[src/rtl/doodle_pkg.sv]
// Shared sprite geometry, colour key and pose types for the doodle sprite reader.
package doodle_pkg;
  localparam int          SPR_W         = 32;
  localparam int          SPR_H         = 32;
  localparam logic [23:0] KEY_COLOR     = 24'hFF00FF;
  localparam int          CROUCH_FRAMES = 6;
  localparam int          CNT_W         = $clog2(CROUCH_FRAMES + 1);

  typedef enum logic {STAND, CROUCH} pose_state_t;
  typedef logic [1:0] pose_sel_t;
endpackage

[src/rtl/doodle_pose_fsm.sv]
// Crouch animation FSM: a landing holds the crouch pose for CROUCH_FRAMES frames.
module doodle_pose_fsm
  import doodle_pkg::*;
(
  input  logic Clk,
  input  logic Reset,
  input  logic frame_start,
  input  logic land_pulse,
  output logic crouch
);
  pose_state_t      state, state_nxt;
  logic [CNT_W-1:0] cnt, cnt_nxt;
  logic             pending, pending_nxt;
  logic             land_due;

  always_ff @(posedge Clk) begin
    if (Reset) begin
      state   <= STAND;
      cnt     <= '0;
      pending <= 1'b0;
    end else begin
      state   <= state_nxt;
      cnt     <= cnt_nxt;
      pending <= pending_nxt;
    end
  end

  always_comb begin
    state_nxt   = state;
    cnt_nxt     = cnt;
    land_due    = pending | land_pulse;
    pending_nxt = land_due;
    // Landings only take effect at frame boundaries so the pose never tears.
    if (frame_start) begin
      pending_nxt = 1'b0;
      case (state)
        STAND: if (land_due) begin
          state_nxt = CROUCH;
          cnt_nxt   = CNT_W'(CROUCH_FRAMES);
        end
        CROUCH: if (land_due) begin
          cnt_nxt = CNT_W'(CROUCH_FRAMES);
        end else if (cnt == CNT_W'(1)) begin
          state_nxt = STAND;
          cnt_nxt   = '0;
        end else begin
          cnt_nxt = cnt - CNT_W'(1);
        end
        default: state_nxt = STAND;
      endcase
    end
  end

  assign crouch = (state == CROUCH);
endmodule

[src/rtl/doodle_sprite_reader.sv]
// Sprite RAM read engine: VGA pixel -> RAM address, 3-cycle aligned colour/opaque output.
// Define DOODLE_MIRROR_EN to build left poses by mirroring the right-facing RAMs.
module doodle_sprite_reader
  import doodle_pkg::*;
#(
  parameter int ADDR_W = 11
) (
  input  logic              Clk,
  input  logic              Reset,
  input  logic              frame_start,
  input  logic              pixel_valid,
  input  logic [9:0]        DrawX,
  input  logic [9:0]        DrawY,
  input  logic [9:0]        doodle_x,
  input  logic [9:0]        doodle_y,
  input  logic              facing_left,
  input  logic              land_pulse,
  output logic [ADDR_W-1:0] read_address,
  output logic [1:0]        pose_sel,
  input  logic [23:0]       sprite_data,
  output logic [23:0]       pixel_rgb,
  output logic              pixel_hit,
  output logic              pixel_valid_out
);
  localparam int STAGES = 2;

  logic [9:0]        sx, sy;
  logic              sleft;
  logic              crouch;
  logic [10:0]       rel_x, rel_y, x_term, addr_full;
  logic              in_box;
  logic [STAGES:1]   vld_pipe, box_pipe;
  pose_sel_t         pose;

  // Position/facing are only sampled at frame start to avoid mid-frame tearing.
  always_ff @(posedge Clk) begin
    if (Reset) begin
      sx    <= '0;
      sy    <= '0;
      sleft <= 1'b0;
    end else if (frame_start) begin
      sx    <= doodle_x;
      sy    <= doodle_y;
      sleft <= facing_left;
    end
  end

  doodle_pose_fsm u_pose (
    .Clk         (Clk),
    .Reset       (Reset),
    .frame_start (frame_start),
    .land_pulse  (land_pulse),
    .crouch      (crouch)
  );

  // Unsigned wrap makes DrawX < sx land far outside the box.
  assign rel_x  = {1'b0, DrawX} - {1'b0, sx};
  assign rel_y  = {1'b0, DrawY} - {1'b0, sy};
  assign in_box = pixel_valid & (rel_x < 11'(SPR_W)) & (rel_y < 11'(SPR_H));

`ifdef DOODLE_MIRROR_EN
  assign x_term = sleft ? (11'(SPR_W - 1) - rel_x) : rel_x;
  assign pose   = {crouch, 1'b0};
`else
  assign x_term = rel_x;
  assign pose   = {crouch, sleft};
`endif

  assign addr_full = rel_y * 11'(SPR_W) + x_term;
  assign pose_sel  = pose;

  always_ff @(posedge Clk) begin
    if (Reset) begin
      read_address    <= '0;
      vld_pipe        <= '0;
      box_pipe        <= '0;
      pixel_rgb       <= '0;
      pixel_hit       <= 1'b0;
      pixel_valid_out <= 1'b0;
    end else begin
      if (in_box) read_address <= ADDR_W'(addr_full);
      vld_pipe        <= {vld_pipe[1], pixel_valid};
      box_pipe        <= {box_pipe[1], in_box};
      pixel_rgb       <= sprite_data;
      pixel_hit       <= box_pipe[2] & (sprite_data != KEY_COLOR);
      pixel_valid_out <= vld_pipe[2];
    end
  end
endmodule

[config.mk]
export PLATFORM = ihp-sg13g2
export DESIGN_NAME = doodle_sprite_reader
export DESIGN_NICKNAME = d
export VERILOG_FILES = /design/src/rtl/doodle_pkg.sv /design/src/rtl/doodle_pose_fsm.sv /design/src/rtl/doodle_sprite_reader.sv
export SDC_FILE = /design/constraint.sdc
export NUM_CORES = 1
export LEC_CHECK = 0
export CAP_MARGIN = 20
export CORE_AREA = 24 24 139 142
export DETAILED_ROUTE_END_ITERATION = 6
export DIE_AREA = 0 0 163 166
export DONT_BUFFER_PORTS = 1
export PLACE_DENSITY_LB_ADDON = 0.25
export SETUP_SLACK_MARGIN = 0.1
export SLEW_MARGIN = 20
export SYNTH_ARGS = -nofsm -noshare
export SYNTH_HDL_FRONTEND = slang
export SYNTH_SLANG_ARGS = --single-unit
[constraint.sdc]
create_clock -name Clk -period 2.16 [get_ports Clk]
set_input_delay 0.324 -clock Clk [delete_from_list [all_inputs] [get_ports Clk]]
set_output_delay 0.324 -clock Clk [all_outputs]
set_load 0.01 [all_outputs]
==> impl_metrics.py, run 1 <==
metrics = {
    "sta": {
        "finClkSkew_ps": 4.06,
        "layout_setup_ws_ps": 67.5,
        "worstMarginPinSlew_ps": 276,
        "post-route-min-period_ps": 2090,
        "fin_setup_tns_ps": 0,
        "layout_worst_path_cycle_share_pct": 96.9,
        "hold_violations": 0,
        "setup_violations": 0,
        "rsz0062_at_grt": "true",
        "drv_fanout": 1,
        "max_freq_mhz": 478,
        "max-slew-margin-rel_pct": 89.0,
        "slew_viol_final": 0,
        "whs_ps": 50.4,
    },
    "clock_network": {
        "clkSlewWorstSetupHoldPaths_ps": 30,
        "cts-root-buf": "buf_4",
        "cts.sinks": 67,
        "tritoncts": "built",
        "clkLatencyLatePin_ps": 330,
        "htreeDepth": 4,
        "ctsLongestPathBuffers": 2,
        "cts_made_buffers": 17,
    },
    "yosys": {
        "synth.distinct_cells": 30,
        "ys_seq_area_share_pct": 46.2,
        "syn_inst": 473,
        "avgSynthCellArea_um2": 15.0,
        "ys_ff_latch": 67,
        "synth_warnings": 1,
        "synth-main-ff-cell": "dfrbpq_1",
        "syn_area_um2": 7100,
    },
    "power": {
        "p_sw_share_pct": 18.3,
        "power_density_nw_per_um2": 362,
        "ir_worst_vdd_mv": 6.27,
        "share_comb_of_total_power_pct": 9.1,
        "power.switching_mw": 0.546,
        "seqPwrFrac_pct": 59.0,
        "clkPwrFrac_pct": 31.8,
        "p_int_mw": 2.44,
        "p_leak_nw": 340,
        "p_total_mw": 2.98,
    },
    "final_layout": {
        "layout_commonest_cell": "tiehi",
        "final_cell_mix": "tiehi, dfrbpq_1, a21oi_1, nand2b_1, nand2_1",
        "final_cells": 580,
        "synthToLayoutAreaGrowth_pct": 16.0,
        "final_util_pct": 63.3,
        "regArea_um2": 3290,
        "fill_cells": 667,
        "fin_area_um2": 8230,
        "antennaDiodeCount": 0,
        "multi_input_area_um2": 3550,
        "nets": 639,
        "layout-drive-gt1-share_pct": 8.62,
    },
    "setup_path": {
        "critical_path_class": "reg2reg",
        "worstPathMaxFanout": 4,
        "r2r_start": "sx[0]",
        "cp_data_arrival_time_ps": 2300,
        "cp-end-kind": "register",
        "r2r_setup_slack_ps": 70,
        "r2r_cells": 15,
        "reg2reg_to": "read_address[9]",
        "worstPathRequired_ps": 2370,
        "cp-start-kind": "register",
    },
    "place": {
        "place_inst": 526,
        "place.port_buffers": 0,
        "gp_congestion": 0.555,
        "preCtsSetupSlack_ps": -31.3,
        "placed_cell_area_um2": 7470,
        "hpwl_um": 11300,
    },
    "die": {
        "die_h_um": 166,
        "die-width_um": 163,
        "nWellTaps": 0,
        "ios": 109,
        "coreArea_um2": 13000,
        "start_util_pct": 54.6,
        "die-area_um2": 27100,
        "row_count": 30,
    },
    "status": {
        "violations": "fanout limit",
        "status": "finished, violations left",
    },
    "detailed_routing": {
        "drt_wl_total_um": 15000,
        "drt-initial-drc-count": 148,
        "postRouteAntennaNets": 0,
        "via_per_inst": 5.71,
        "dr.pass1.iters": 4,
        "wire_per_inst_um": 25.9,
        "drc": 0,
        "vias": 3311,
    },
    "global_route": {
        "grt_max_degree": 68,
        "grt_pass1_vias": 3271,
        "antenna_found_initial": 0,
        "grt_first_pass_wirelength_um": 22100,
        "gr-usage-all-layers_pct": 7.23,
        "overflow": 0,
    },
    "worst_hold_path": {
        "hold_start": "Reset",
        "hold_path_depth": 1,
        "min_path_type": "in2reg",
        "holdPathEnd": "read_address[4]",
    },
    "flow_run": {
        "cap_violations": 0,
    },
}
## repair_timing
action	CTS	global route
setup endpoints to repair	10	12
pin swaps	6	24
hold endpoints to repair	0	0
hold buffers	0	0
resized for setup	1	26
setup buffers	8	16
## power by group through the flow
stage	sequential (mW)	clock [mW]	combinational (mW)
6_report	1.76	0.950	0.273
5_1_grt	1.77	1.04	0.302
4_1_cts	1.76	0.978	0.251
3_5_place_dp	1.78	0	0.245
3_3_place_gp	1.78	0	0.238
2_1_floorplan	1.77	0	0.230
## worst max path at each step
| stage | end | start | cells after the start | slack [ps] |
|---|---|---|---|---|
| 2_1_floorplan | read_address[9] | DrawY[0] | 13 | 160 |
| 3_3_place_gp | read_address[9] | DrawX[0] | 11 | 30 |
| 3_5_place_dp | read_address[4] | DrawX[0] | 12 | -30 |
| 4_1_cts | read_address[4] | sx[0] | 12 | 110 |
| 5_1_grt | read_address[1] | sx[2] | 14 | -40 |
| 6_report | read_address[9] | sx[0] | 15 | 70 |
## worst max-delay path, cell delays in order, from the launching register on
cell,delay [ps]
dfrbpq_2,190
nor2b_2,90
a21o_1,120
a221oi_1,270
buf_1,150
nor3_1,50
or4_1,200
a221oi_1,100
buf_2,120
buf_2,80
o21ai_1,60
nand4_1,90
and4_2,200
buf_1,80
nand3b_1,90
a21oi_1,70
## per-layer routing
metal,track usage [%],vias up,wire length [um]
Metal1,-,1781,-
Metal2,18.0,1467,7950
Metal3,11.5,63,6660
Metal4,0.0163,0,391
Metal5,0,-,0
## cells in the mapped netlist (all sizes together), types with 14 or more instances
cell type	instances	area share [%]
dfrbpq	67	46
a21oi	48	6.1
nand2	46	4.7
nand2b	43	5.5
nor2	41	4.2
nor2b	40	5.2
buf	31	3.6
o21ai	25	3.2
xnor2	19	3.9
inv	18	1.4
nor3	15	1.9
a221oi	14	2.9
## cells by family after synthesis
logic type      after synthesis  share of synthesized area (%)
simple gates                232                           29.0
xor+xnor                     25                           5.11
buf+inv                      49                           4.96
other cells                   1                          0.102
flops                        67                           46.2
compound gates               95                           13.5
mux                           4                           1.02
## sequential cells by signal, indices dropped and copies added (netlist names)
| signal | cells |
|---|---|
| box_pipe | 2 |
| pixel_hit | 1 |
| pixel_rgb | 24 |
| pixel_valid_out | 1 |
| read_address | 11 |
| sleft | 1 |
| sx | 10 |
| sy | 10 |
| u_pose.cnt | 3 |
| u_pose.crouch | 1 |
| u_pose.pending | 1 |
| vld_pipe | 2 |
## cell type report
class / count / share of cell area, %
timing repair buffer: 42 / 4.23
clock buffer: 17 / 4.76
clock inverter: 13 / 0.859
multi-input combinational: 356 / 43.1
sequential: 67 / 39.9
tie: 67 / 5.91
inverter: 18 / 1.19
No activity file was read; power rests on OpenSTA's default activity.
==> inputs of run 2 (changes only) <==
--- a/config.mk
+++ b/config.mk
@@ -6,9 +6,9 @@
 export NUM_CORES = 1
 export LEC_CHECK = 0
 export CAP_MARGIN = 20
-export CORE_AREA = 24 24 139 142
+export CORE_AREA = 24 24 159 162
 export DETAILED_ROUTE_END_ITERATION = 6
-export DIE_AREA = 0 0 163 166
+export DIE_AREA = 0 0 183 186
 export DONT_BUFFER_PORTS = 1
 export PLACE_DENSITY_LB_ADDON = 0.25
 export SETUP_SLACK_MARGIN = 0.1
==> run 2 against run 1 <==
Design area is 0.18% lower; via count shrank 1.0%; clock power shrank 0.5%; the flow still finishes with violations (fanout limit); first-iteration DRC count fell by 21%; clock skew increased by 2.3 ps; clock-buffer cell count did not move; non-clock buffer count down 1; global-route usage is 1.3 points lower; sequential power about the same; combinational power barely moved.
==> impl_metrics.py, run 2 (synthesis gave the netlist of run 1 again) <==
metrics = {
    "status": {
        "status": "finished, violations left",
        "violations": "fanout limit",
    },
    "sta": {
        "finClkSkew_ps": 6.33,
        "max-slew-margin-rel_pct": 90.7,
        "slew_viol_final": 0,
        "hold_violations": 0,
        "max_freq_mhz": 479,
        "worstMarginPinSlew_ps": 232,
        "layout_worst_path_cycle_share_pct": 96.6,
        "drv_fanout": 1,
        "layout_setup_ws_ps": 74.3,
        "setup_violations": 0,
        "post-route-min-period_ps": 2090,
        "rsz0062_at_grt": "true",
    },
    "global_route": {
        "gr-usage-all-layers_pct": 5.91,
        "antenna_found_initial": 0,
        "grt_first_pass_wirelength_um": 22300,
        "grt_pass1_vias": 3300,
        "overflow": 0,
        "grt_max_degree": 68,
    },
    "clock_network": {
        "cts-root-buf": "buf_4",
        "htreeDepth": 4,
        "cts_hold_buf": 0,
        "clkSlewWorstSetupHoldPaths_ps": 40,
        "ctsLongestPathBuffers": 2,
        "clkLatencyLatePin_ps": 330,
        "tritoncts": "built",
        "cts.sinks": 67,
        "cts_made_buffers": 17,
    },
    "flow_run": {
        "cap_violations": 0,
    },
    "detailed_routing": {
        "drt-initial-drc-count": 117,
        "drc": 0,
        "dr.pass1.iters": 4,
        "via_per_inst": 5.66,
        "postRouteAntennaNets": 0,
        "vias": 3278,
        "drt_wl_total_um": 15000,
        "wire_per_inst_um": 25.9,
    },
    "final_layout": {
        "layout_commonest_cell": "tiehi",
        "regArea_um2": 3290,
        "layout-drive-gt1-share_pct": 8.81,
        "fin_area_um2": 8220,
        "nets": 638,
        "fill_cells": 1110,
        "antennaDiodeCount": 0,
        "top_regs": "pixel_rgb (24), read_address (11)",
        "synthToLayoutAreaGrowth_pct": 15.8,
        "multi_input_area_um2": 3530,
        "largest_register_ffs": 24,
        "final_cell_mix": "tiehi, dfrbpq_1, a21oi_1, nand2b_1, nor2_1",
        "final_cells": 579,
        "top_register": "pixel_rgb",
    },
    "setup_path": {
        "cp.depth": 17,
        "startpoint": "sx[0]",
        "reg2reg_to": "read_address[8]",
        "crit_chain": "nand2b_1, buf_1, a221oi_1, a221oi_1, buf_1, or2_1, buf_1, a221oi_1, a21oi_1, a221oi_1, buf_2, buf_2, buf_8, a21oi_2, xnor2_1, nor2_1, nor3_1",
        "cp-end-kind": "register",
        "r2r_start": "sx[0]",
        "crit_family": "compound AO/OA/AOI/OAI gates",
        "cpPeakStageDelay_ps": 200,
        "worstPathMaxFanout": 4,
        "cp-start-kind": "register",
        "cp_data_arrival_time_ps": 2280,
        "crit_buf_inv": 6,
        "endpoint": "read_address[8]",
        "r2r_setup_slack_ps": 70,
        "slowest_stage": "dfrbpq_2",
        "cpMostUsedCell": "a221oi_1",
        "worstPathRequired_ps": 2360,
        "r2r_cells": 17,
        "critical_path_class": "reg2reg",
    },
    "worst_hold_path": {
        "min_path_type": "in2reg",
        "hold_start": "Reset",
    },
    "die": {
        "die-area_um2": 34000,
        "nWellTaps": 0,
        "die-width_um": 183,
        "start_util_pct": 39.8,
        "ios": 109,
        "die_h_um": 186,
        "row_count": 35,
        "coreArea_um2": 17800,
    },
    "power": {
        "p_total_mw": 2.98,
        "ir_worst_vdd_mv": 8.15,
        "power_density_nw_per_um2": 363,
        "p_leak_nw": 631,
    },
    "place": {
        "placed_cell_area_um2": 7460,
        "hpwl_um": 11600,
        "gp_congestion": 0.541,
        "place_inst": 525,
        "place.port_buffers": 0,
        "preCtsSetupSlack_ps": -107,
    },
}
-- run 2: routing by layer --
layer,global-route usage [%],vias to the layer above,share of wire [%],routed length (um)
Metal5,0,-,0,0
Metal4,0.0535,0,0.94,141
Metal3,8.91,38,41,6160
Metal2,15.5,1465,58,8700
Metal1,-,1775,-,-
-- run 2: worst register-to-register path: cells and delay by family, from the launching register on --
kind                      cells  stage delay, ps
and+or+nand+nor               4             320
AOI/OAI and AO/OA             6             760
DFF                           1             200
xor gates and xnor gates      1              90
buffers and inverters         6             580
-- run 2: final cells by class --
cell class,instances,area share (%)
Clock buffer,17,4.77
Tie cell,67,5.92
Timing Repair Buffer,41,4.33
Inverter,18,1.19
Clock inverter,13,0.861
Sequential cell,67,40.0
Multi-Input combinational cell,356,42.9
-- run 2: repair_timing --
action	in CTS	in global routing
resized for setup	0	31
pin swaps	4	20
endpoints found under the setup margin	11	12
setup buffers	9	15
-- run 2: worst min-delay path by stage --
stage / to / slack [ps] / cells past startpoint
2_1_floorplan: pixel_hit / 240 / 2
3_3_place_gp: pixel_hit / 250 / 2
3_5_place_dp: box_pipe[2] / 250 / 1
4_1_cts: sleft / 50 / 1
5_1_grt: sleft / 30 / 1
6_report: sx[6] / 50 / 1
-- run 2: power by group --
group / internal (mW) / switching [mW] / total, mW
registers: 1.73 / 0.0300 / 1.76
clock network: 0.575 / 0.369 / 0.945
logic: 0.137 / 0.139 / 0.276
-- run 2: through the flow --
step                      TNS, ps  utilization, %  hold slack, ps
after floorplan                 0               -             244
after global placement      -25.0            41.8             251
after detailed placement     -598            41.8             250
after CTS                       0            44.8            45.9
after global routing         -101            46.1            31.7
final                           0            46.1            52.0
==> inputs of run 3 (changes only) <==
--- a/config.mk
+++ b/config.mk
@@ -10,7 +10,7 @@
 export DETAILED_ROUTE_END_ITERATION = 6
 export DIE_AREA = 0 0 183 186
 export DONT_BUFFER_PORTS = 1
-export PLACE_DENSITY_LB_ADDON = 0.25
+export PLACE_DENSITY = 0.56
 export SETUP_SLACK_MARGIN = 0.1
 export SLEW_MARGIN = 20
 export SYNTH_ARGS = -nofsm -noshare
==> run 3 against run 2 <==
First-iteration DRC count is 65% higher; clock power is 1% higher; highest routed layer unchanged; the run still ends with fanout limit unresolved; critical path type unchanged; largest power group unchanged; clock-buffer cell count stayed put.
==> impl_metrics.py, run 3 (synthesis gave the netlist of run 1 again) <==
metrics = {
    "setup_path": {
        "cpPeakStageDelay_ps": 230,
        "r2r_start": "sx[0]",
        "worstPathRequired_ps": 2380,
        "cp-end-kind": "register",
        "worstPathMaxFanout": 4,
        "cpMostUsedCell": "a221oi_1",
        "critical_path_class": "reg2reg",
        "slowest_stage": "a221oi_1",
        "crit_chain": "nand2b_1, a221oi_1, a221oi_1, buf_1, buf_1, or2_1, buf_2, a221oi_1, a21oi_1, a221oi_1, a221oi_1, nor3_1, nand3b_1, a21oi_1",
        "cp_data_arrival_time_ps": 2180,
        "cp-start-kind": "register",
        "r2r_setup_slack_ps": 200,
        "startpoint": "sx[0]",
    },
    "final_layout": {
        "top_register": "pixel_rgb",
        "final_util_pct": 45.6,
        "final_cells": 577,
        "top_regs": "pixel_rgb (24), read_address (11)",
        "nets": 636,
        "synthToLayoutAreaGrowth_pct": 14.7,
        "layout-drive-gt1-share_pct": 6.59,
        "final_cell_mix": "tiehi, dfrbpq_1, nand2_1, a21oi_1, nand2b_1",
        "fill_cells": 1104,
        "antennaDiodeCount": 0,
        "layout_commonest_cell": "tiehi",
        "largest_register_ffs": 24,
    },
    "sta": {
        "max-slew-margin-rel_pct": 91.1,
        "fin_setup_tns_ps": 0,
        "hold_violations": 0,
        "rsz0062_at_grt": "true",
        "slew_viol_final": 0,
        "worstMarginPinSlew_ps": 223,
        "drv_fanout": 1,
        "layout_worst_path_cycle_share_pct": 90.9,
        "setup_violations": 0,
        "post-route-min-period_ps": 1960,
        "layout_setup_ws_ps": 197,
        "finClkSkew_ps": 5.44,
        "max_freq_mhz": 510,
    },
    "place": {
        "preCtsSetupSlack_ps": -90.8,
        "place_inst": 525,
        "gp_congestion": 0.548,
        "hpwl_um": 11400,
        "place.port_buffers": 0,
    },
    "status": {
        "violations": "fanout limit",
        "status": "finished, violations left",
    },
    "global_route": {
        "grt_max_degree": 68,
        "grt_first_pass_wirelength_um": 22500,
        "overflow": 0,
        "antenna_found_initial": 0,
        "grt_pass1_vias": 3315,
        "gr-usage-all-layers_pct": 6.01,
    },
    "clock_network": {
        "htreeDepth": 4,
        "ctsLongestPathBuffers": 2,
        "clkSlewWorstSetupHoldPaths_ps": 40,
        "cts-root-buf": "buf_4",
        "cts_hold_buf": 0,
        "cts_made_buffers": 17,
        "clkLatencyLatePin_ps": 340,
        "tritoncts": "built",
        "cts.sinks": 67,
    },
    "die": {
        "die-width_um": 183,
        "coreArea_um2": 17800,
        "row_count": 35,
        "die_h_um": 186,
        "ios": 109,
        "start_util_pct": 39.8,
        "die-area_um2": 34000,
        "nWellTaps": 0,
    },
    "detailed_routing": {
        "dr_wl_metal3_um": 6780,
        "dr_wl_metal4_um": 172,
        "via_per_inst": 5.61,
        "drc": 0,
        "vias": 3236,
        "drt-initial-drc-count": 193,
        "dr.pass1.iters": 4,
        "postRouteAntennaNets": 0,
        "metal2Wirelength_um": 8010,
        "wire_per_inst_um": 25.9,
        "drt_wl_total_um": 15000,
    },
    "power": {
        "ir_worst_vdd_mv": 14.2,
        "power_density_nw_per_um2": 366,
        "p_leak_nw": 635,
        "p_total_mw": 2.98,
    },
    "worst_hold_path": {
        "hold_start": "Reset",
        "min_path_type": "in2reg",
    },
    "flow_run": {
        "cap_violations": 0,
    },
}
-- run 3: routing by layer --
metal / track usage [%] / share of wire (%) / vias up
Metal5: 0 / 0 / -
Metal1: - / - / 1775
Metal3: 9.70 / 45 / 38
Metal4: 0.0268 / 1.1 / 0
Metal2: 14.9 / 54 / 1423
-- run 3: cell type report --
cell class | instances | area (um2) | area share (%)
timing repair buffer | 39 | 318 | 3.90
multi-input combinational | 356 | 3490 | 42.9
inverter | 18 | 98.0 | 1.20
clock inverter | 13 | 70.8 | 0.869
tie | 67 | 486 | 5.97
sequential | 67 | 3290 | 40.4
clock buffer | 17 | 392 | 4.81
-- run 3: timing repair --
action / 4_1_cts / 5_1_grt
gates resized for setup: 0 / 16
endpoints found under the setup margin: 10 / 12
setup buffers: 7 / 15
pin swaps: 4 / 23
-- run 3: metrics by stage --
stage	instance area (um2)	hold slack, ps
after global placement	7460	250
after detailed placement	7460	252
final	8140	43.5
after global routing	8140	24.7
after CTS	7980	46.7
after floorplan	7580	244
-- run 3: final timing paths --
kind	end	cells past startpoint
setup / recovery	read_address[9]	14
hold / removal	sy[5]	1
setup reg to reg	read_address[9]	14
hold reg to reg	pixel_valid_out	1
-- run 3: report_power, final --
group | total (mW) | internal [mW] | switching [mW]
Sequential | 1.76 | 1.73 | 0.0290
Combinational | 0.265 | 0.129 | 0.135
Clock | 0.956 | 0.576 | 0.379
Total | 2.98 | 2.44 | 0.544
-- run 3: worst max-delay path: cells and delay by family, from the launching register on --
kind	cells	cell delay, ps
AOI/OAI and AO/OA	7	980
and+or+nand+nor	4	420
DFF	1	190
buffers and inverters	3	260
